Note: the PDK is modified. The flow below ran on ASAP7 with modified .lib files, in which the cells' delays, pin capacitances and power were randomly rescaled. The results are therefore not those of the original ASAP7. The other PDK files (.lef, .gds, wire RC) are unchanged.

[src/rtl/conv_result_collector_if.sv]
// conv_result_collector_if: groups the capture stream, replay stream and status
// outputs of the convolution result collector.
// Ports: in_valid/in_data (producer -> collector), out_valid/out_ready/out_data/
//        out_last (collector <-> consumer), peak_val/peak_idx/frame_cnt/ovf (status).
// master = environment side (drives input stream and out_ready), slave = collector.
interface conv_result_collector_if #(
   parameter int IW = 4
);
   logic          in_valid;
   logic [7:0]    in_data;
   logic          out_valid;
   logic          out_ready;
   logic [7:0]    out_data;
   logic          out_last;
   logic [7:0]    peak_val;
   logic [IW-1:0] peak_idx;
   logic [7:0]    frame_cnt;
   logic          ovf;

   modport master (
      output in_valid, in_data, out_ready,
      input  out_valid, out_data, out_last, peak_val, peak_idx, frame_cnt, ovf
   );

   modport slave (
      input  in_valid, in_data, out_ready,
      output out_valid, out_data, out_last, peak_val, peak_idx, frame_cnt, ovf
   );
endinterface

[src/rtl/conv_result_collector.sv]
// conv_result_collector: captures frames of L=M+N-1 convolution bytes into two
//    ping-pong banks and replays each frame on a valid/ready stream with out_last.
// Latency: final input byte at edge k -> out_valid high after edge k+1.
// Backpressure: input cannot stall; when the next bank is still full, incoming
//    bytes are dropped (ovf sticky) until that bank drains. Output holds while !out_ready.
// Ports: clk, rst (synchronous, active low) plus bus (conv_result_collector_if.slave).
// Optional feature macro: CONV_COLLECT_PEAK_EN (per-frame peak value/index tracking);
//    when undefined, peak_val/peak_idx are tied to 0.
module conv_result_collector #(
   parameter int M  = 6,
   parameter int N  = 5,
   parameter int IW = 4
) (
   input  logic                    clk,
   input  logic                    rst,
   conv_result_collector_if.slave  bus
);
   localparam int            L        = M + N - 1;
   localparam logic [IW-1:0] LAST_IDX = IW'(L - 1);

   typedef enum logic {W_FILL, W_BLOCKED} w_state_e;
   typedef enum logic {R_IDLE, R_DRAIN}   r_state_e;

   // Frame storage; contents are deliberately not reset, the full flags gate use.
   logic [7:0]    mem_q [2][L];

   // Write side
   w_state_e      w_state_q, w_state_d;
   logic          w_sel_q,   w_sel_d;
   logic [IW-1:0] w_idx_q,   w_idx_d;
   logic          wr_en;
   logic [1:0]    full_set;

   // Shared bank status
   logic [1:0]    full_q,    full_d;
   logic [1:0]    full_clr;
   logic          ovf_q,     ovf_d;

   // Read side
   r_state_e      r_state_q, r_state_d;
   logic          r_sel_q,   r_sel_d;
   logic [IW-1:0] r_idx_q,   r_idx_d;
   logic [IW-1:0] r_idx_nxt;
   logic          out_valid_q, out_valid_d;
   logic [7:0]    out_data_q,  out_data_d;
   logic          out_last_q,  out_last_d;
   logic [7:0]    frame_cnt_q, frame_cnt_d;

   // ------------------------------------------------------------------
   // Read side: R_IDLE waits for the selected bank to fill, R_DRAIN
   // replays it one beat per handshake.
   // ------------------------------------------------------------------
   always_comb begin
      r_state_d   = r_state_q;
      r_sel_d     = r_sel_q;
      r_idx_d     = r_idx_q;
      out_valid_d = out_valid_q;
      out_data_d  = out_data_q;
      out_last_d  = out_last_q;
      frame_cnt_d = frame_cnt_q;
      full_clr    = 2'b00;
      r_idx_nxt   = r_idx_q + IW'(1);

      case (r_state_q)
         R_IDLE: begin
            if (full_q[r_sel_q]) begin
               r_state_d   = R_DRAIN;
               r_idx_d     = '0;
               out_valid_d = 1'b1;
               out_data_d  = mem_q[r_sel_q][0];
               out_last_d  = (LAST_IDX == '0);
            end
         end
         R_DRAIN: begin
            if (bus.out_ready) begin
               if (r_idx_q == LAST_IDX) begin
                  // Final beat accepted: release the bank to the write side.
                  full_clr[r_sel_q] = 1'b1;
                  r_sel_d           = ~r_sel_q;
                  r_idx_d           = '0;
                  frame_cnt_d       = frame_cnt_q + 8'd1;
                  out_valid_d       = 1'b0;
                  out_last_d        = 1'b0;
                  r_state_d         = R_IDLE;
               end else begin
                  r_idx_d    = r_idx_nxt;
                  out_data_d = mem_q[r_sel_q][r_idx_nxt];
                  out_last_d = (r_idx_nxt == LAST_IDX);
               end
            end
         end
         default: r_state_d = R_IDLE;
      endcase
   end

   // ------------------------------------------------------------------
   // Write side: W_FILL stores bytes; W_BLOCKED drops them while the bank
   // it is pointing at still awaits draining.
   // ------------------------------------------------------------------
   always_comb begin
      w_state_d = w_state_q;
      w_sel_d   = w_sel_q;
      w_idx_d   = w_idx_q;
      wr_en     = 1'b0;
      full_set  = 2'b00;
      ovf_d     = ovf_q;

      case (w_state_q)
         W_FILL: begin
            if (bus.in_valid) begin
               wr_en = 1'b1;
               if (w_idx_q == LAST_IDX) begin
                  full_set[w_sel_q] = 1'b1;
                  w_sel_d           = ~w_sel_q;
                  w_idx_d           = '0;
                  // A bank whose drain completes this same cycle counts as free.
                  if (full_q[~w_sel_q] && !full_clr[~w_sel_q]) begin
                     w_state_d = W_BLOCKED;
                  end
               end else begin
                  w_idx_d = w_idx_q + IW'(1);
               end
            end
         end
         W_BLOCKED: begin
            // Flag is sampled before the edge, so a byte arriving in the
            // clearing cycle is still dropped; writing resumes next cycle.
            if (bus.in_valid) begin
               ovf_d = 1'b1;
            end
            if (!full_q[w_sel_q] || full_clr[w_sel_q]) begin
               w_state_d = W_FILL;
            end
         end
         default: w_state_d = W_FILL;
      endcase
   end

   // Set and clear never target the same bank: the writer only fills empty banks.
   assign full_d = (full_q | full_set) & ~full_clr;

   always_ff @(posedge clk) begin
      if (wr_en) begin
         mem_q[w_sel_q][w_idx_q] <= bus.in_data;
      end
   end

   always_ff @(posedge clk) begin
      if (!rst) begin
         w_state_q   <= W_FILL;
         w_sel_q     <= 1'b0;
         w_idx_q     <= '0;
         full_q      <= 2'b00;
         ovf_q       <= 1'b0;
         r_state_q   <= R_IDLE;
         r_sel_q     <= 1'b0;
         r_idx_q     <= '0;
         out_valid_q <= 1'b0;
         out_data_q  <= 8'd0;
         out_last_q  <= 1'b0;
         frame_cnt_q <= 8'd0;
      end else begin
         w_state_q   <= w_state_d;
         w_sel_q     <= w_sel_d;
         w_idx_q     <= w_idx_d;
         full_q      <= full_d;
         ovf_q       <= ovf_d;
         r_state_q   <= r_state_d;
         r_sel_q     <= r_sel_d;
         r_idx_q     <= r_idx_d;
         out_valid_q <= out_valid_d;
         out_data_q  <= out_data_d;
         out_last_q  <= out_last_d;
         frame_cnt_q <= frame_cnt_d;
      end
   end

   assign bus.out_valid = out_valid_q;
   assign bus.out_data  = out_data_q;
   assign bus.out_last  = out_last_q;
   assign bus.frame_cnt = frame_cnt_q;
   assign bus.ovf       = ovf_q;

`ifdef CONV_COLLECT_PEAK_EN
   // ------------------------------------------------------------------
   // Peak tracking: running max over the frame being filled, latched into
   // the bank's peak registers together with the final byte.
   // ------------------------------------------------------------------
   logic [7:0]    run_max_q, run_max_d;
   logic [IW-1:0] run_idx_q, run_idx_d;
   logic [7:0]    pk_val_q [2];
   logic [7:0]    pk_val_d [2];
   logic [IW-1:0] pk_idx_q [2];
   logic [IW-1:0] pk_idx_d [2];
   logic [7:0]    cand_max;
   logic [IW-1:0] cand_idx;
   logic [7:0]    peak_val_q, peak_val_d;
   logic [IW-1:0] peak_idx_q, peak_idx_d;
   logic          load_pk;

   always_comb begin
      // Index 0 always seeds the max; later bytes must be strictly greater
      // so the first occurrence of the peak keeps its index.
      cand_max = run_max_q;
      cand_idx = run_idx_q;
      if ((w_idx_q == '0) || (bus.in_data > run_max_q)) begin
         cand_max = bus.in_data;
         cand_idx = w_idx_q;
      end

      run_max_d = run_max_q;
      run_idx_d = run_idx_q;
      pk_val_d  = pk_val_q;
      pk_idx_d  = pk_idx_q;
      if (wr_en) begin
         run_max_d = cand_max;
         run_idx_d = cand_idx;
         if (w_idx_q == LAST_IDX) begin
            pk_val_d[w_sel_q] = cand_max;
            pk_idx_d[w_sel_q] = cand_idx;
         end
      end
   end

   // Presented peak follows the frame being drained, loaded with beat 0.
   assign load_pk = (r_state_q == R_IDLE) && full_q[r_sel_q];

   always_comb begin
      peak_val_d = peak_val_q;
      peak_idx_d = peak_idx_q;
      if (load_pk) begin
         peak_val_d = pk_val_q[r_sel_q];
         peak_idx_d = pk_idx_q[r_sel_q];
      end
   end

   always_ff @(posedge clk) begin
      if (!rst) begin
         run_max_q  <= 8'd0;
         run_idx_q  <= '0;
         pk_val_q   <= '{default: 8'd0};
         pk_idx_q   <= '{default: '0};
         peak_val_q <= 8'd0;
         peak_idx_q <= '0;
      end else begin
         run_max_q  <= run_max_d;
         run_idx_q  <= run_idx_d;
         pk_val_q   <= pk_val_d;
         pk_idx_q   <= pk_idx_d;
         peak_val_q <= peak_val_d;
         peak_idx_q <= peak_idx_d;
      end
   end

   assign bus.peak_val = peak_val_q;
   assign bus.peak_idx = peak_idx_q;
`else
   assign bus.peak_val = 8'd0;
   assign bus.peak_idx = '0;
`endif

endmodule
[src/flat_wrapper.sv]
// flat-port wrapper written by rule: the top's interface ports become plain ports
module conv_result_collector_flat 
#(
   parameter int M  = 6,
   parameter int N  = 5,
   parameter int IW = 4
)
  (clk, rst, bus_in_valid, bus_in_data, bus_out_ready, bus_out_valid, bus_out_data, bus_out_last, bus_peak_val, bus_peak_idx, bus_frame_cnt, bus_ovf);
  conv_result_collector_if #(.IW(IW)) bus_i ();
  input  logic clk;
  input  logic rst;
  input wire logic [$bits(bus_i.in_valid)-1:0] bus_in_valid;
  input wire logic [$bits(bus_i.in_data)-1:0] bus_in_data;
  input wire logic [$bits(bus_i.out_ready)-1:0] bus_out_ready;
  output wire logic [$bits(bus_i.out_valid)-1:0] bus_out_valid;
  output wire logic [$bits(bus_i.out_data)-1:0] bus_out_data;
  output wire logic [$bits(bus_i.out_last)-1:0] bus_out_last;
  output wire logic [$bits(bus_i.peak_val)-1:0] bus_peak_val;
  output wire logic [$bits(bus_i.peak_idx)-1:0] bus_peak_idx;
  output wire logic [$bits(bus_i.frame_cnt)-1:0] bus_frame_cnt;
  output wire logic [$bits(bus_i.ovf)-1:0] bus_ovf;
  assign bus_i.in_valid = bus_in_valid;
  assign bus_i.in_data = bus_in_data;
  assign bus_i.out_ready = bus_out_ready;
  assign bus_out_valid = bus_i.out_valid;
  assign bus_out_data = bus_i.out_data;
  assign bus_out_last = bus_i.out_last;
  assign bus_peak_val = bus_i.peak_val;
  assign bus_peak_idx = bus_i.peak_idx;
  assign bus_frame_cnt = bus_i.frame_cnt;
  assign bus_ovf = bus_i.ovf;
  conv_result_collector #(.M(M), .N(N), .IW(IW)) u_core (.clk(clk), .rst(rst), .bus(bus_i));
endmodule
[config.mk]
export PLATFORM = asap7
export DESIGN_NAME = conv_result_collector_flat
export DESIGN_NICKNAME = d
export VERILOG_FILES = /design/src/rtl/conv_result_collector_if.sv /design/src/rtl/conv_result_collector.sv /design/src/flat_wrapper.sv
export SDC_FILE = /design/constraint.sdc
export NUM_CORES = 1
export LEC_CHECK = 0
export BUFFER_PORTS_ARGS = -buffer_cell BUFx2_ASAP7_75t_R
export CAP_MARGIN = 20
export CORE_UTILIZATION = 43
export CORNER = TC
export CTS_CLUSTER_DIAMETER = 25
export DETAILED_ROUTE_END_ITERATION = 16
export PLACE_DENSITY_LB_ADDON = 0.3
export SETUP_SLACK_MARGIN = 30.0
export SYNTH_ARGS = -nofsm -noshare
export SYNTH_HDL_FRONTEND = slang
export SYNTH_SLANG_ARGS = --single-unit
export TC_NLDM_LIB_FILES = /design/modified/asap7sc7p5t_AO_RVT_TT_nldm_211120.lib /design/modified/asap7sc7p5t_INVBUF_RVT_TT_nldm_220122.lib /design/modified/asap7sc7p5t_OA_RVT_TT_nldm_211120.lib /design/modified/asap7sc7p5t_SIMPLE_RVT_TT_nldm_211120.lib /design/modified/asap7sc7p5t_SEQ_RVT_TT_nldm_220123.lib
export TNS_END_PERCENT = 20
[constraint.sdc]
# times in ps, capacitances in fF
create_clock -name clk -period 180 [get_ports clk]
set_input_delay 18 -clock clk [delete_from_list [all_inputs] [get_ports clk]]
set_output_delay 18 -clock clk [all_outputs]
set_load 1 [all_outputs]
[asap7_excerpts/config.mk]
# Some lines of asap7/config.mk
# The design's config.mk overrides what is set with ?=.
export DONT_USE_CELLS          = *x1p*_ASAP7* *xp*_ASAP7*
export DONT_USE_CELLS          += SDF* ICG*
export IO_PLACER_H             ?= M4
export IO_PLACER_V             ?= M5
export PLACE_DENSITY ?= 0.60
export MIN_ROUTING_LAYER       ?= M2
export MIN_CLK_ROUTING_LAYER   ?= M4
export MAX_ROUTING_LAYER       ?= M7
[asap7_excerpts/tech.lef]
# Some lines of asap7/lef/asap7_tech_1x_201209.lef
LAYER M1
  TYPE ROUTING ;
  DIRECTION VERTICAL ;
  PITCH 0.036 ;
  WIDTH 0.018 ;
END M1
LAYER M2
  TYPE ROUTING ;
  DIRECTION HORIZONTAL ;
  WIDTH 0.018 ;
  PITCH 0.045 0.036 ;
END M2
LAYER M3
  TYPE ROUTING ;
  DIRECTION VERTICAL ;
  PITCH 0.036 ;
  WIDTH 0.018 ;
END M3
LAYER M4
  TYPE ROUTING ;
  DIRECTION HORIZONTAL ;
  PITCH 0.048 ;
  WIDTH 0.024 ;
END M4
LAYER M5
  TYPE ROUTING ;
  DIRECTION VERTICAL ;
  PITCH 0.048 ;
  WIDTH 0.024 ;
END M5
LAYER M6
  TYPE ROUTING ;
  DIRECTION HORIZONTAL ;
  PITCH 0.064 ;
  WIDTH 0.032 ;
END M6
LAYER M7
  TYPE ROUTING ;
  DIRECTION VERTICAL ;
  PITCH 0.064 ;
  WIDTH 0.032 ;
  TYPE ROUTING ;
  DIRECTION VERTICAL ;
END M7
# Some lines of asap7/lef/asap7sc7p5t_28_R_1x_220121a.lef
SITE asap7sc7p5t
  CLASS CORE ;
  SIZE 0.054 BY 0.270 ;
END asap7sc7p5t
[asap7_excerpts/setRC.tcl]
# Some lines of asap7/setRC.tcl
# kohm/um and fF/um, for estimates until the routed wires are extracted.
set_layer_rc -layer M2 -resistance 4.62311E-02 -capacitance 1.84542E-01
set_layer_rc -layer M3 -resistance 3.63251E-02 -capacitance 1.53955E-01
set_layer_rc -layer M4 -resistance 2.03083E-02 -capacitance 1.89434E-01
set_layer_rc -layer M5 -resistance 1.93005E-02 -capacitance 1.71593E-01
set_layer_rc -layer M6 -resistance 1.18619E-02 -capacitance 1.76146E-01
set_layer_rc -layer M7 -resistance 1.25311E-02 -capacitance 1.47030E-01
set_wire_rc -signal -resistance 3.23151E-02 -capacitance 1.73323E-01
set_wire_rc -clock -resistance 5.13971E-02 -capacitance 1.44549E-01
[asap7_excerpts/modified/cells.lib]
/* Modified .lib (not the original ASAP7 values) */
/* Excerpt of the modified library that the flow read. It holds, for a selection of cell families,
   the type with the most total area after synthesis of the first run. Some cells of the worst setup
   path after synthesis of the first run are included. Delay tables are given for some arcs of that
   path, cut to the rows and columns near its slews and loads. Of an arc's conditions, only those
   that set its delay on the path are kept. The other tables are samples, cut to their first index
   points. All files have the units and conditions of the first. Everything else is left out. */
/* /design/modified/asap7sc7p5t_AO_RVT_TT_nldm_211120.lib (modified) */
library (asap7sc7p5t_AO_RVT_TT_nldm_211120) {
  delay_model : table_lookup;
  capacitive_load_unit (1,ff);
  leakage_power_unit : "1pW";
  time_unit : "1ps";
  voltage_unit : "1V";
  nom_voltage : 0.7;
  lu_table_template (delay_template_7x7_x1) {
    variable_1 : input_net_transition;
    variable_2 : total_output_net_capacitance;
  }
  power_lut_template (power_template_7x7_x1) {
    variable_1 : input_transition_time;
    variable_2 : total_output_net_capacitance;
  }
  cell (AO21x1_ASAP7_75t_R) {
    area : 0.08748;
    leakage_power () {
      value : 87.3598;
    }
    pin (Y) {
      direction : output;
      function : "(A1 * A2) + (B)";
      internal_power () {
        related_pin : "B";
        when : "(!A1 * !A2)";
        rise_power (power_template_7x7_x1) {
          index_1 ("5, 10");
          index_2 ("0.72, 1.44, 2.88");
          values ( \
            "0.117244, 0.121946, 0.125796", \
            "0.112418, 0.116855, 0.120846" \
          );
        }
      }
    }
    pin (A1) {
      direction : input;
      capacitance : 0.478181;
      rise_capacitance : 0.478181;
      fall_capacitance : 0.470832;
    }
    pin (A2) {
      direction : input;
      capacitance : 0.490217;
      rise_capacitance : 0.490217;
      fall_capacitance : 0.489865;
    }
    pin (B) {
      direction : input;
      capacitance : 0.490834;
      rise_capacitance : 0.485479;
      fall_capacitance : 0.490834;
    }
  }
  cell (AO221x1_ASAP7_75t_R) {
    area : 0.1458;
    pin (Y) {
      direction : output;
      function : "(A1 * A2) + (B1 * B2) + (C)";
      timing () {
        related_pin : "C";
        timing_sense : positive_unate;
        timing_type : combinational;
        when : "(A1 * !A2 * !B1 * !B2)";
        cell_rise (delay_template_7x7_x1) {
          index_1 ("10, 20");
          index_2 ("0.72, 1.44");
          values ( \
            "18.3668, 21.4169", \
            "21.5265, 24.561" \
          );
        }
      }
    }
    pin (A1) {
      direction : input;
      capacitance : 0.405843;
      rise_capacitance : 0.399832;
      fall_capacitance : 0.405843;
    }
    pin (A2) {
      direction : input;
      capacitance : 0.376341;
      rise_capacitance : 0.374437;
      fall_capacitance : 0.376341;
    }
    pin (B1) {
      direction : input;
      capacitance : 0.445339;
      rise_capacitance : 0.445175;
      fall_capacitance : 0.445339;
    }
    pin (B2) {
      direction : input;
      capacitance : 0.41706;
      rise_capacitance : 0.41706;
      fall_capacitance : 0.412288;
    }
    pin (C) {
      direction : input;
      capacitance : 0.414226;
      rise_capacitance : 0.408717;
      fall_capacitance : 0.414226;
    }
  }
  cell (AOI21x1_ASAP7_75t_R) {
    area : 0.11664;
    pin (Y) {
      direction : output;
      function : "(!A1 * !B) + (!A2 * !B)";
      timing () {
        related_pin : "A2";
        timing_sense : negative_unate;
        timing_type : combinational;
        cell_rise (delay_template_7x7_x1) {
          index_1 ("20, 40");
          index_2 ("2.88, 5.76, 11.52");
          values ( \
            "21.4482, 31.955, 52.8934", \
            "26.1685, 36.9616, 57.915" \
          );
        }
      }
    }
    pin (A1) {
      direction : input;
      capacitance : 0.956767;
      rise_capacitance : 0.944994;
      fall_capacitance : 0.956767;
    }
    pin (A2) {
      direction : input;
      capacitance : 0.828429;
      rise_capacitance : 0.828429;
      fall_capacitance : 0.82772;
    }
    pin (B) {
      direction : input;
      capacitance : 0.975558;
      rise_capacitance : 0.975558;
      fall_capacitance : 0.973864;
    }
  }
}
/* /design/modified/asap7sc7p5t_INVBUF_RVT_TT_nldm_220122.lib (modified) */
library (asap7sc7p5t_INVBUF_RVT_TT_nldm_211120) {
  lu_table_template (delay_template_7x7_x1) {
    variable_1 : input_net_transition;
    variable_2 : total_output_net_capacitance;
  }
  cell (BUFx2_ASAP7_75t_R) {
    area : 0.0729;
    leakage_power () {
      value : 109.141;
    }
    pin (Y) {
      direction : output;
      function : "A";
    }
    pin (A) {
      direction : input;
      capacitance : 0.598392;
      rise_capacitance : 0.598392;
      fall_capacitance : 0.598338;
    }
  }
  cell (BUFx6f_ASAP7_75t_R) {
    area : 0.1458;
    pin (Y) {
      direction : output;
      function : "A";
      timing () {
        related_pin : "A";
        timing_sense : positive_unate;
        timing_type : combinational;
        cell_rise (delay_template_7x7_x1) {
          index_1 ("5, 10, 20, 40");
          index_2 ("5.76, 11.52, 23.04");
          values ( \
            "15.3994, 19.2266, 26.3792", \
            "16.9528, 20.7855, 27.9374", \
            "19.919, 23.7358, 30.8813", \
            "24.4716, 28.3304, 35.5117" \
          );
        }
      }
    }
    pin (A) {
      direction : input;
      capacitance : 1.34721;
      rise_capacitance : 1.34589;
      fall_capacitance : 1.34721;
    }
  }
  cell (INVx1_ASAP7_75t_R) {
    area : 0.04374;
    leakage_power () {
      value : 30.6953;
    }
    pin (Y) {
      direction : output;
      function : "!A";
    }
    pin (A) {
      direction : input;
      capacitance : 0.781109;
      rise_capacitance : 0.781109;
      fall_capacitance : 0.780755;
    }
  }
  cell (INVx2_ASAP7_75t_R) {
    area : 0.05832;
    pin (Y) {
      direction : output;
      function : "!A";
      timing () {
        related_pin : "A";
        timing_sense : negative_unate;
        timing_type : combinational;
        cell_fall (delay_template_7x7_x1) {
          index_1 ("5, 10, 20");
          index_2 ("1.44, 2.88, 5.76, 11.52");
          values ( \
            "3.32014, 4.71053, 7.45294, 12.8606", \
            "4.23964, 5.70683, 8.41534, 13.8527", \
            "5.56515, 7.52689, 10.5019, 15.9089" \
          );
        }
      }
    }
    pin (A) {
      direction : input;
      capacitance : 1.50294;
      rise_capacitance : 1.50294;
      fall_capacitance : 1.50143;
    }
  }
}
/* /design/modified/asap7sc7p5t_OA_RVT_TT_nldm_211120.lib (modified) */
library (asap7sc7p5t_OA_RVT_TT_nldm_211120) {
  lu_table_template (delay_template_7x7_x1) {
    variable_1 : input_net_transition;
    variable_2 : total_output_net_capacitance;
  }
  cell (OA211x2_ASAP7_75t_R) {
    area : 0.11664;
    pin (Y) {
      direction : output;
      function : "(A1 * B * C) + (A2 * B * C)";
      timing () {
        related_pin : "A1";
        timing_sense : positive_unate;
        timing_type : combinational;
        cell_rise (delay_template_7x7_x1) {
          index_1 ("10, 20");
          index_2 ("1.44, 2.88");
          values ( \
            "19.76, 22.7485", \
            "21.9666, 24.9443" \
          );
        }
      }
    }
    pin (A1) {
      direction : input;
      capacitance : 0.614996;
      rise_capacitance : 0.608735;
      fall_capacitance : 0.614996;
    }
    pin (A2) {
      direction : input;
      capacitance : 0.651304;
      rise_capacitance : 0.65098;
      fall_capacitance : 0.651304;
    }
    pin (B) {
      direction : input;
      capacitance : 0.496203;
      rise_capacitance : 0.496203;
      fall_capacitance : 0.488312;
    }
    pin (C) {
      direction : input;
      capacitance : 0.509612;
      rise_capacitance : 0.509612;
      fall_capacitance : 0.498779;
    }
  }
  cell (OA21x2_ASAP7_75t_R) {
    area : 0.10206;
    leakage_power () {
      value : 106.693;
    }
    pin (Y) {
      direction : output;
      function : "(A1 * B) + (A2 * B)";
    }
    pin (A1) {
      direction : input;
      capacitance : 0.698902;
      rise_capacitance : 0.689403;
      fall_capacitance : 0.698902;
    }
    pin (A2) {
      direction : input;
      capacitance : 0.736963;
      rise_capacitance : 0.735744;
      fall_capacitance : 0.736963;
    }
    pin (B) {
      direction : input;
      capacitance : 0.721544;
      rise_capacitance : 0.721544;
      fall_capacitance : 0.71204;
    }
  }
}
/* /design/modified/asap7sc7p5t_SIMPLE_RVT_TT_nldm_211120.lib (modified) */
library (asap7sc7p5t_SIMPLE_RVT_TT_nldm_211120) {
  lu_table_template (delay_template_7x7_x1) {
    variable_1 : input_net_transition;
    variable_2 : total_output_net_capacitance;
  }
  power_lut_template (power_template_7x7_x1) {
    variable_1 : input_transition_time;
    variable_2 : total_output_net_capacitance;
  }
  cell (AND2x2_ASAP7_75t_R) {
    area : 0.08748;
    leakage_power () {
      value : 112.34;
    }
    pin (Y) {
      direction : output;
      function : "(A * B)";
      timing () {
        related_pin : "A";
        timing_sense : positive_unate;
        timing_type : combinational;
        cell_rise (delay_template_7x7_x1) {
          index_1 ("5, 10");
          index_2 ("1.44, 2.88");
          values ( \
            "10.9881, 13.0143", \
            "11.673, 13.6931" \
          );
        }
      }
    }
    pin (A) {
      direction : input;
      capacitance : 0.579991;
      rise_capacitance : 0.579991;
      fall_capacitance : 0.564124;
    }
    pin (B) {
      direction : input;
      capacitance : 0.631586;
      rise_capacitance : 0.63123;
      fall_capacitance : 0.631586;
    }
  }
  cell (NAND2x1_ASAP7_75t_R) {
    area : 0.08748;
    leakage_power () {
      value : 70.2513;
    }
    pin (Y) {
      direction : output;
      function : "(!A) + (!B)";
      timing () {
        related_pin : "A";
        timing_sense : negative_unate;
        timing_type : combinational;
        cell_rise (delay_template_7x7_x1) {
          index_1 ("5, 10");
          index_2 ("0.72, 1.44");
          values ( \
            "5.70741, 7.33772", \
            "6.65088, 8.3347" \
          );
        }
      }
      internal_power () {
        related_pin : "B";
        rise_power (power_template_7x7_x1) {
          index_1 ("5, 10, 20");
          index_2 ("0.72, 1.44, 2.88");
          values ( \
            "0.366462, 0.381039, 0.392846", \
            "0.352045, 0.363466, 0.376677", \
            "0.337783, 0.346473, 0.359637" \
          );
        }
      }
    }
    pin (A) {
      direction : input;
      capacitance : 1.23773;
      rise_capacitance : 1.23773;
      fall_capacitance : 1.19246;
    }
    pin (B) {
      direction : input;
      capacitance : 1.23791;
      rise_capacitance : 1.23605;
      fall_capacitance : 1.23791;
    }
  }
  cell (NOR2x1_ASAP7_75t_R) {
    area : 0.08748;
    leakage_power () {
      value : 59.0852;
    }
    pin (Y) {
      direction : output;
      function : "(!A * !B)";
      timing () {
        related_pin : "A";
        timing_sense : negative_unate;
        timing_type : combinational;
        cell_rise (delay_template_7x7_x1) {
          index_1 ("5, 10");
          index_2 ("0.72, 1.44");
          values ( \
            "8.07165, 10.5117", \
            "9.37932, 11.8386" \
          );
        }
      }
    }
    pin (A) {
      direction : input;
      capacitance : 1.16158;
      rise_capacitance : 1.11794;
      fall_capacitance : 1.16158;
    }
    pin (B) {
      direction : input;
      capacitance : 1.17993;
      rise_capacitance : 1.17993;
      fall_capacitance : 1.17706;
    }
  }
  cell (OR4x1_ASAP7_75t_R) {
    area : 0.10206;
    leakage_power () {
      value : 47.0783;
    }
    pin (Y) {
      direction : output;
      function : "(A) + (B) + (C) + (D)";
      timing () {
        related_pin : "D";
        timing_sense : positive_unate;
        timing_type : combinational;
        cell_fall (delay_template_7x7_x1) {
          index_1 ("5, 10, 20");
          index_2 ("1.44, 2.88, 5.76, 11.52");
          values ( \
            "24.4469, 28.4062, 35.0353, 46.8656", \
            "25.0457, 29.0044, 35.6358, 47.4594", \
            "26.1769, 30.1352, 36.7624, 48.588" \
          );
        }
      }
    }
    pin (A) {
      direction : input;
      capacitance : 0.631946;
      rise_capacitance : 0.631946;
      fall_capacitance : 0.628048;
    }
    pin (B) {
      direction : input;
      capacitance : 0.584966;
      rise_capacitance : 0.573538;
      fall_capacitance : 0.584966;
    }
    pin (C) {
      direction : input;
      capacitance : 0.580644;
      rise_capacitance : 0.569251;
      fall_capacitance : 0.580644;
    }
    pin (D) {
      direction : input;
      capacitance : 0.601266;
      rise_capacitance : 0.58808;
      fall_capacitance : 0.601266;
    }
  }
  cell (TIELOx1_ASAP7_75t_R) {
    area : 0.04374;
    leakage_power () {
      value : 1.6887;
    }
    pin (L) {
      direction : output;
      function : "0";
    }
  }
  cell (XNOR2x1_ASAP7_75t_R) {
    area : 0.17496;
    leakage_power () {
      value : 243.965;
    }
    pin (Y) {
      direction : output;
      function : "(A * B) + (!A * !B)";
      timing () {
        related_pin : "A";
        timing_sense : positive_unate;
        timing_type : combinational;
        when : "B";
        cell_rise (delay_template_7x7_x1) {
          index_1 ("5, 10");
          index_2 ("0.72, 1.44");
          values ( \
            "16.7731, 18.6639", \
            "18.0222, 19.8299" \
          );
        }
      }
    }
    pin (A) {
      direction : input;
      capacitance : 1.7171;
      rise_capacitance : 1.67959;
      fall_capacitance : 1.7171;
    }
    pin (B) {
      direction : input;
      capacitance : 1.71348;
      rise_capacitance : 1.70115;
      fall_capacitance : 1.71348;
    }
  }
}
/* /design/modified/asap7sc7p5t_SEQ_RVT_TT_nldm_220123.lib (modified) */
library (asap7sc7p5t_SEQ_RVT_TT_nldm_220123) {
  lu_table_template (delay_template_7x7) {
    variable_1 : input_net_transition;
    variable_2 : total_output_net_capacitance;
  }
  power_lut_template (passive_power_template_7x1) {
    variable_1 : input_transition_time;
  }
  cell (DFFHQNx1_ASAP7_75t_R) {
    area : 0.2916;
    leakage_power () {
      value : 227.44;
    }
    pin (QN) {
      direction : output;
      function : "IQN";
      timing () {
        related_pin : "CLK";
        timing_sense : non_unate;
        timing_type : rising_edge;
        cell_rise (delay_template_7x7) {
          index_1 ("5, 10");
          index_2 ("0.72, 1.44, 2.88");
          values ( \
            "30.4756, 33.643, 38.8017", \
            "31.5973, 34.7683, 39.9281" \
          );
        }
      }
    }
    pin (CLK) {
      direction : input;
      capacitance : 0.52221;
      rise_capacitance : 0.521914;
      fall_capacitance : 0.52221;
      internal_power () {
        when : "(!D * !QN)";
        fall_power (passive_power_template_7x1) {
          index_1 ("5, 10");
          values ( \
            "1.00421, 0.998209" \
          );
        }
      }
    }
    pin (D) {
      direction : input;
      capacitance : 0.614704;
      rise_capacitance : 0.614704;
      fall_capacitance : 0.611277;
    }
    ff (IQN,IQNN) {
      clocked_on : "CLK";
      next_state : "!D";
    }
  }
}
The following results are with the modified .lib, not the original.
* Use of the excerpt's cells after synthesis of the first run *
instances and area
  cell type                      count  area of all instances (µm²)
  DFFHQNx1                       194    56.570
  AO21x1                         137    11.985
  NAND2x1                        117    10.235
  OA21x2                         89     9.083
  NOR2x1                         86     7.523
  AND2x2                         84     7.348
  BUFx2                          73     5.322
  OA211x2                        25     2.916
  AOI21x1                        22     2.566
  INVx1                          47     2.056
  OR4x1                          16     1.633
  AO221x1                        10     1.458
  BUFx6f                         6      0.875
  XNOR2x1                        2      0.350
  INVx2                          1      0.058
  TIELOx1                        1      0.044
  types not in the excerpt (17)  131    13.749
  all cells                      1041   133.772

* Cell delays on the worst setup path before layout of the first run *
OpenSTA, ideal clock, no wires.

launch
  path type = register -> register
  launch clock arrival = 0.0 ps

arcs
  cell type  pins       edges         slew at the input (ps)  load capacitance (fF)  cell delay (ps)  arrival at the output (ps)
  DFFHQNx1   CLK -> QN  rise -> rise  0.0                     1.35                   32.1             32.1
  BUFx6f     A -> Y     rise -> rise  15.5                    6.62                   19.2             51.3
  INVx2      A -> Y     rise -> fall  12.7                    5.66                   8.9              60.1
  OR4x1      D -> Y     fall -> fall  12.2                    4.64                   33.3             93.4
  AOI21x1    A2 -> Y    fall -> rise  24.0                    3.80                   25.8             119.2
  BUFx6f     A -> Y     rise -> rise  38.2                    10.71                  27.4             146.6
  AO221x1    C -> Y     rise -> rise  18.5                    0.61                   20.6             167.2
  OA211x2    A1 -> Y    rise -> rise  12.0                    0.61                   18.5             185.6

end of the path
  arrival time = 185.6 ps
  required time = 169.5 ps
  setup slack = -16.2 ps

The following results are with the modified .lib, not the original.
==> flow_summary.ini, run 1 <==
[power_and_ir_drop]
p_clk_share_pct = 28.8
switching_power_mw = 0.8484
power_density_nw_per_um2 = 27610
p_total_mw = 4.386
swShare_pct = 19.34
p_comb_share_pct = 12.8
leakagePower_nw = 141.0
worst_ir_drop_vdd_mv = 9.368
intPower_mw = 3.538
pwr-share-seq_pct = 58.4

[cells_and_area]
stdcell_count = 1278
area_growth_pct = 18.77
fill_cells = 1491
fin_nets = 1147
finalCoreUtilization_pct = 51.43
stdcell_area_um2 = 158.9
drive_above_1_share_pct = 40.85
diodes = 0

[yosys]
synthFlopType = DFFHQNx1
synth.most_common_cell = DFFHQNx1
synth_area_leader_cell = DFFHQNx1
synth_warnings = 1
ys_top_cells_by_area = DFFHQNx1, AO21x1, NAND2x1, OA21x2, NOR2x1
synth.avg_cell_area_um2 = 0.1285
yosysTopAreaCellShare_pct = 42.29
seq_area_frac_synth_pct = 42.29
syn_area_um2 = 133.8
synth-seq-cells = 194
synth.distinct_cells = 33
async_flop_share_pct = 0
synthTopCellsByCount = DFFHQNx1, AO21x1, NAND2x1
netlist_instances = 1041

[run_status]
status = finished with violations
violations = negative setup slack

[routing]
avgRoutedWirePerCell_um = 2.374
num_vias = 9410
drc_errors = 0
via_per_inst = 7.363
wirelength_um = 3034
first_iter_violations = 240
drtAntennaViolNets = 0
drt_first_pass_iters = 6

[critical_path]
required_ps = 251
r2r_end = u_core.bus.out_data[7]
ff2ff_setup_slack_ps = -35
cp-start-kind = register
crit_arrival_ps = 286
cp-end-kind = register
worstRegToRegCells = 8
crit_path_max_fanout = 11
critPathKind = register to register

[sta]
setup_viol = 10
fin_ws_ps = -34.68
fmax_mhz = 4658
drv_slew = 0
max_slew_margin_pct = 60.46
period_share_pct = 119.3
setup-tns-final_ps = -264.7
finalCriticalPeriod_ps = 214.7
tightest_slew_ps = 126.5
hold_slack_ps = 1.070
hold_viol_final = 0
clock_skew_ps = 7.172
rsz0062_at_grt = true

[floorplanning]
rows = 65
die_x_um = 19.64
pin_count = 43
die_h_um = 19.64
start_util_pct = 43.30
fp.dieArea_um2 = 385.6
core_area_um2 = 309.0

[worst_hold_path]
hold_path_end = u_core.mem_q[1][27]
hp-class = input pin to register
worstHoldStart = bus_in_data[3]
whs_path_depth = 3

[clock_tree]
tritoncts = built
h-tree-depth = 4
clk_pin_slew_ps = 21
clock_latency_ps = 83
clk_path_buf_depth = 2
clock-root-buffer = BUFx4
cts_sinks = 194
cts_inserted_buffers = 17

[global_route]
globalRouteOverflowTotal = 0
grt_max_degree = 44
grt_pass1_wl_um = 4465
grt_usage_pct = 9.250
grt_pass1_vias = 8219

[placed_design]
postPlaceCellArea_um2 = 140.4
dpl.hpwl_um = 1894
io_buffers = 30
place_congestion = 0.5718
placedCellCount = 1183
pre_cts_slack_ps = -27.67

[flow_run]
drv_cap = 0
state kept, by name (all words and copies together), names as in the netlist, 2 cells and up, named ones only:
register	flops
u_core.bus.frame_cnt	8
u_core.bus.out_data	8
u_core.full_q	2
u_core.mem_q	160
u_core.r_idx_q	4
u_core.w_idx_q	4
worst max-delay path by stage:
| stage | slack [ps] | to | startpoint | cells after the start |
|---|---|---|---|---|
| final | -35 | u_core.bus.out_data[7] | register | 8 |
| after global routing | -40 | u_core.bus.out_data[6] | register | 8 |
| after CTS | -24 | u_core.bus.out_data[6] | register | 7 |
| after detailed placement | -28 | u_core.bus.out_data[7] | register | 7 |
| after global placement | -25 | u_core.bus.out_data[7] | register | 7 |
| after floorplan | -13 | u_core.bus.out_data[4] | u_core.r_idx_q[2] | 7 |
cell families (layout without fill, tap and decap cells):
group                     Yosys count  after routing  share of synthesized area, %
xor gates and xnor gates            4              4                        0.5014
DFF                               194            194                         42.29
other                               1             12                       0.03270
buffers and inverters             142            233                         7.215
AOI/OAI and AO/OA                 321            322                         24.76
and+or+nand+nor                   379            383                         25.20
layer usage:
metal / wire [um] / share of wire (%) / global-route usage (%)
M7: 0 / 0 / 0
M6: 0 / 0 / 0
M5: 32 / 1.1 / 1.601
M4: 238 / 7.8 / 2.090
M3: 1441 / 47 / 17.36
M2: 1321 / 44 / 24.05
power by group through the flow:
stage	Clock [mW]	Sequential (mW)	Combinational, mW
final	1.26	2.56	0.561
after global routing	1.31	2.56	0.580
after CTS	1.27	2.55	0.534
after detailed placement	0	2.63	0.517
after global placement	0	2.64	0.515
after floorplan	0	2.62	0.488
critical path, cell delays in order, from the launching register on:
cell      delay (ps)
DFFHQNx2          52
BUFx6f            25
BUFx12f           20
AND2x4            10
AO21x1            20
AO22x2            26
OAI21x1           12
AND3x1            15
OA211x2           17
final cells by class:
class / instances / area [um2] / share of cell area (%)
clock buffer: 18 / 3.485 / 2.193
inverter: 48 / 2.260 / 1.422
sequential: 194 / 56.63 / 35.64
timing repair buffer: 153 / 17.53 / 11.03
tap: 130 / 3.791 / 2.386
multi-input combinational: 709 / 71.72 / 45.14
clock inverter: 14 / 2.945 / 1.854
tie: 12 / 0.5249 / 0.3304
timing repair:
item / in CTS / in global routing
pin swaps: 22 / 86
endpoints found under the setup margin: 197 / 209
endpoints found under the hold margin: 168 / 3
gates cloned: 7 / 9
setup buffers: 11 / 17
hold buffers: 17 / 2
gates resized for setup: 29 / 121
cell usage in the layout, fill, tap and decap left out, types with 3 or more instances in the layout:
cell type       n
TIELOx1        12
BUFx2          32
AND2x2         74
OA211x2        25
AO21x1        137
BUFx3          64
OR2x2          10
OA21x2         89
AND2x4          8
AND3x2          3
DFFHQNx1      190
AND4x1          3
NOR2x2         15
AOI221x1        5
INVx2           4
BUFx10         16
BUFx4f          3
AND2x6          5
AO221x1        10
AO22x2          9
OR3x1          13
OR4x1          15
INVx1          42
INVx4           3
CKINVDCx5p33    5
NAND2x1        92
NAND2x2        26
AND3x1         37
BUFx12f        10
INVx5           3
BUFx6f         44
OAI21x1        19
NOR2x1         73
AOI21x1        23
DFFHQNx2        4
Note: power is estimated with default switching activity, not from simulation.
==> run 2, diff against run 1 <==
--- a/config.mk
+++ b/config.mk
@@ -7,11 +7,11 @@
 export LEC_CHECK = 0
 export BUFFER_PORTS_ARGS = -buffer_cell BUFx2_ASAP7_75t_R
 export CAP_MARGIN = 20
-export CORE_UTILIZATION = 43
+export CORE_UTILIZATION = 40
 export CORNER = TC
 export CTS_CLUSTER_DIAMETER = 25
 export DETAILED_ROUTE_END_ITERATION = 16
-export PLACE_DENSITY_LB_ADDON = 0.3
+export PLACE_DENSITY = 0.63
 export SETUP_SLACK_MARGIN = 30.0
 export SYNTH_ARGS = -nofsm -noshare
 export SYNTH_HDL_FRONTEND = slang
The following results are with the modified .lib, not the original.
==> flow_summary.ini, run 2 (synthesis results as in run 1) <==
[run_status]
status = finished with violations
violations = negative setup slack

[critical_path]
ff2ff_setup_slack_ps = -27
required_ps = 251
critPathKind = register to register
crit_path_max_fanout = 13
cp-start-kind = register
worstRegToRegCells = 8
r2r_end = u_core.bus.out_data[4]
cp-end-kind = register
crit_arrival_ps = 278

[placed_design]
postPlaceCellArea_um2 = 140.9
dpl.hpwl_um = 1950
place_congestion = 0.5625
io_buffers = 30
placedCellCount = 1190

[clock_tree]
clock_latency_ps = 82
tritoncts = built
h-tree-depth = 4
clock-root-buffer = BUFx4
clk_pin_slew_ps = 18
cts_sinks = 194
cts_inserted_buffers = 17
clk_path_buf_depth = 2

[floorplanning]
start_util_pct = 40.51
die_x_um = 20.29
rows = 67
pin_count = 43
die_h_um = 20.29
fp.dieArea_um2 = 411.6
core_area_um2 = 330.2

[global_route]
gr-usage-m3_pct = 17.25
grt_pass1_wl_um = 4453
grt_usage_pct = 8.628
busiest_layer = M2
globalRouteOverflowTotal = 0
grt_max_degree = 35
grt_pass1_vias = 8147
gr-usage-m4_pct = 1.871
use_m2_pct = 21.18

[power_and_ir_drop]
power_density_nw_per_um2 = 28090
leakagePower_nw = 141.8
worst_ir_drop_vdd_mv = 8.657
p_total_mw = 4.449

[cells_and_area]
multi_input_area_um2 = 72.59
final_cell_mix = DFFHQNx1, AO21x1, NAND2x1
fin_nets = 1138
regArea_um2 = 56.64
drive_above_1_share_pct = 42.84
area_growth_pct = 18.40
regMostFlops = u_core.mem_q
stdcell_area_um2 = 158.4
stdcell_count = 1273
largest_reg_flops = 160
diodes = 0
fill_cells = 1627
final_common_cell = DFFHQNx1

[routing]
m2_length_um = 1266
wl_m4_um = 223
avgRoutedWirePerCell_um = 2.304
via_per_inst = 7.240
drc_errors = 0
num_vias = 9216
drtAntennaViolNets = 0
first_iter_violations = 263
wirelength_um = 2933
drt_first_pass_iters = 4
wl_m3_um = 1402

[sta]
hold_viol_final = 0
max_slew_margin_pct = 62.19
finalCriticalPeriod_ps = 206.9
fmax_mhz = 4832
hold_slack_ps = 3.391
fin_ws_ps = -26.93
period_share_pct = 115.0
clock_skew_ps = 6.150
rsz0062_at_grt = true
drv_slew = 0
setup_viol = 9
tightest_slew_ps = 121.0

[worst_hold_path]
worstHoldStart = bus_in_data[3]
hp-class = input pin to register
whs_path_depth = 4
hold_path_end = u_core.mem_q[0][67]

[flow_run]
drv_cap = 0
## run 2: cell count changes in the layout (fill, tap and decap cells not counted), sizes merged
cell / change
BUF: -2
AOI21: -1
CKINVDC: -7
AND3: -1
NAND2: -1
INV: +5
AND2: -2
## run 2: critical path, stage by stage, from the launching register on
cell	delay, ps
DFFHQNx2	48
BUFx6f	23
BUFx12f	18
AND2x2	11
AO21x1	19
AO22x2	26
OAI21x1	10
OA211x2	20
OA211x2	18
## run 2: power by group
| part | leakage, nW | switching (mW) | internal, mW |
|---|---|---|---|
| clock | 5.63 | 0.553 | 0.749 |
| sequential | 41.9 | 0.0927 | 2.48 |
| combinational | 94.3 | 0.167 | 0.402 |
## run 2: worst max-delay path by stage
stage / start / endpoint / slack (ps) / depth (start not counted)
2_1_floorplan: u_core.r_idx_q[2] / u_core.bus.out_data[4] / -13 / 7
3_3_place_gp: register / u_core.bus.out_data[1] / -23 / 7
3_5_place_dp: register / u_core.bus.out_data[1] / -23 / 7
4_1_cts: register / u_core.bus.out_data[2] / -27 / 7
5_1_grt: register / u_core.bus.out_data[4] / -32 / 8
6_report: register / u_core.bus.out_data[4] / -27 / 8
## run 2: what timing repair did
item	CTS	global route
resized for setup	121	46
gates cloned	6	3
pin swaps	61	99
hold buffers	22	1
endpoints found under the setup margin	195	189
endpoints found under the hold margin	182	1
setup buffers	9	10
## run 2: stage by stage
step	TNS, ps	util (%)	worst slack [ps]
2_1_floorplan	-299.4	-	-13.33
4_1_cts	-209.8	46.82	-27.26
3_3_place_gp	-158.0	42.67	-22.78
5_1_grt	-266.4	47.97	-32.09
3_5_place_dp	-160.6	42.67	-22.84
6_report	-211.6	47.97	-26.93
## run 2: layout make-up
cell class | instances | area share, %
Timing Repair Buffer | 149 | 10.93
Tap cell | 134 | 2.467
Clock inverter | 12 | 0.6628
Clock buffer | 20 | 2.578
Multi-Input combinational cell | 704 | 45.83
Inverter | 48 | 1.436
Sequential cell | 194 | 35.76
Tie cell | 12 | 0.3314
## run 2: layer usage
layer,share of wire (%),up-vias
M1,-,3640
M2,43,5139
M3,48,397
M4,7.6,40
M5,1.4,0
M6,0,0
M7,0,-
==> run 3, diff against run 2 <==
--- a/config.mk
+++ b/config.mk
@@ -5,6 +5,7 @@
 export SDC_FILE = /design/constraint.sdc
 export NUM_CORES = 1
 export LEC_CHECK = 0
+export ABC_AREA = 1
 export BUFFER_PORTS_ARGS = -buffer_cell BUFx2_ASAP7_75t_R
 export CAP_MARGIN = 20
 export CORE_UTILIZATION = 40
The following results are with the modified .lib, not the original.
==> flow_summary.ini, run 3 <==
[clock_tree]
clk_pin_slew_ps = 17
tritoncts = built
cts_sinks = 194
cts_inserted_buffers = 17
clock_latency_ps = 83
clk_path_buf_depth = 2
clock-root-buffer = BUFx4
h-tree-depth = 4

[sta]
fin_ws_ps = -8.562
finalCriticalPeriod_ps = 188.6
rsz0062_at_grt = true
drv_slew = 0
tightest_slew_ps = 97.42
clock_skew_ps = 6.823
max_slew_margin_pct = 69.56
setup_viol = 7
hold_viol_final = 0
period_share_pct = 104.8
fmax_mhz = 5303

[cells_and_area]
area_growth_pct = 18.18
regMostFlops = u_core.mem_q
finalCoreUtilization_pct = 47.80
final_common_cell = DFFHQNx1
final_cell_mix = DFFHQNx1, NAND2x1, AO21x1
fin_nets = 1240
stdcell_count = 1381
stdcell_area_um2 = 171.7
largest_reg_flops = 160
fill_cells = 1756
drive_above_1_share_pct = 30.54
diodes = 0

[yosys]
synth.distinct_cells = 31
synth.avg_cell_area_um2 = 0.1266
netlist_instances = 1148
synth_fa_ha_area_share_pct = 0
synth_area_leader_cell = DFFHQNx1
synthFlopType = DFFHQNx1
seq_area_frac_synth_pct = 38.93
yosysTopAreaCellShare_pct = 38.93
synth_compound_area_share_pct = 17.55
synthTopCellsByCount = DFFHQNx1, NAND2x1, AO21x1
synth.most_common_cell = DFFHQNx1
synth-simple-area-share_pct = 35.62
synth_warnings = 1
async_flop_share_pct = 0
syn_area_um2 = 145.3
synth_comb_area_leader = simple AND/OR/NAND/NOR gates
synthXorXnorAreaFrac_pct = 0.3311
synth-seq-cells = 194
ys_top_cells_by_area = DFFHQNx1, NAND2x1, AO21x1, NOR2x1, NAND3x1

[routing]
avgRoutedWirePerCell_um = 2.364
drtAntennaViolNets = 0
drc_errors = 0
num_vias = 9684
drt_first_pass_iters = 4
wirelength_um = 3264
first_iter_violations = 134
via_per_inst = 7.012

[critical_path]
crit_arrival_ps = 260
critPathKind = register to register
worst_path_max_delay_cell = DFFHQNx2
max_stage_delay_ps = 53
crit_family = flip-flops
crit_chain = BUFx6f > BUFx12f > NAND2x2 > NAND2x1 > OAI22x1 > NAND2x1 > AND2x2 > OAI21x1 > NAND2x1 > AOI21x1
crit_path_max_fanout = 10
cp-start-kind = register
path_buf_inv = 2
path_common_cell = NAND2x1
cp-end-kind = register
required_ps = 251

[placed_design]
pre_cts_slack_ps = -7.990
io_buffers = 30
placedCellCount = 1285
dpl.hpwl_um = 2075
place_congestion = 0.5710
postPlaceCellArea_um2 = 151.5

[power_and_ir_drop]
p_total_mw = 4.589
leakagePower_nw = 148.4
power_density_nw_per_um2 = 26720
worst_ir_drop_vdd_mv = 8.844

[global_route]
use_m2_pct = 21.86
gr-usage-m3_pct = 17.10
grt_max_degree = 32
gr-usage-m4_pct = 1.883
grt_pass1_wl_um = 4723
grt_usage_pct = 8.723
globalRouteOverflowTotal = 0
grt_pass1_vias = 8437
busiest_layer = M2

[floorplanning]
die_h_um = 21.06
core_area_um2 = 359.3
die_x_um = 21.06
rows = 70
start_util_pct = 40.45
fp.dieArea_um2 = 443.5
pin_count = 43

[run_status]
violations = negative setup slack
status = finished with violations

[flow_run]
drv_cap = 0

[worst_hold_path]
hp-class = input pin to register
## run 3: cell count changes in the layout (fill, tap and decap cells not counted), moves of 14 or more
cell     change
NAND2x1     +65
OAI21x1     +17
NAND3x1     +65
OA211x2     -22
OR4x1       -16
AO21x1      +14
OA21x2      -55
AND2x2      -28
NOR2x1      +81
NOR2x2      -19
## run 3: worst paths after layout
kind                                              start                       to  slack [ps]  depth (start not counted)
worst max-delay path                           register   u_core.bus.out_data[5]          -9                         10
worst min-delay path                     bus_in_data[5]      u_core.mem_q[1][77]           6                          3
worst max register to register                 register   u_core.bus.out_data[5]          -9                         10
worst min register to register  u_core.bus.frame_cnt[2]  u_core.bus.frame_cnt[2]          40                          2
## run 3: layout make-up
cell class                      instances  area (um2)  share of cell area, %
Clock buffer                           19       3.805                  2.216
Clock inverter                         13       1.706                 0.9933
Inverter                               63       3.266                  1.902
Multi-Input combinational cell        797       83.82                  48.81
Sequential cell                       194       56.63                  32.97
Tap cell                              140       4.082                  2.377
Tie cell                               12      0.5249                 0.3056
Timing Repair Buffer                  142       17.83                  10.38
Timing Repair inverter                  1     0.07290                0.04245
## run 3: logic make-up (layout without fill, tap and decap cells)
| logic type | after synthesis | in the layout |
|---|---|---|
| and+or+nand+nor | 533 | 536 |
| AOI/OAI and AO/OA | 258 | 258 |
| DFF | 194 | 194 |
| buffers and inverters | 159 | 238 |
| xor gates and xnor gates | 3 | 3 |
| other | 1 | 12 |
## run 3: stage by stage
step | setup TNS (ps) | hold slack [ps]
2_1_floorplan | -212.2 | 26.65
3_3_place_gp | -48.39 | 39.33
3_5_place_dp | -57.23 | 39.40
4_1_cts | -3.976 | 1.835
5_1_grt | -81.25 | 2.444
6_report | -44.11 | 6.323
## run 3: report_power, final
part           internal, mW  switching [mW]  total [mW]
Combinational         0.393           0.222       0.616
Clock                 0.710           0.578        1.29
Sequential             2.56           0.129        2.69
## run 3: worst register-to-register path: cells and delay by family (launching register included)
kind	cells	stage delay [ps]
flip-flops	1	53
AND/OR/NAND/NOR	5	47
buffers and inverters	2	43
AO/OA/AOI/OAI	3	36
## run 3: timing repair
item | CTS | global route
setup buffers | 9 | 21
gates resized for setup | 83 | 95
hold buffers | 19 | 1
setup endpoints to repair | 204 | 198
pin swaps | 23 | 62
hold endpoints to repair | 185 | 1
cloned | 5 | 9
## run 3: layer usage
layer,wire length (um),part of all wire (%),vias up
M1,-,-,3850
M2,1409,43,5437
M3,1594,49,359
M4,220,6.7,38
M5,39,1.2,0
M6,0,0,0
M7,0,0,-
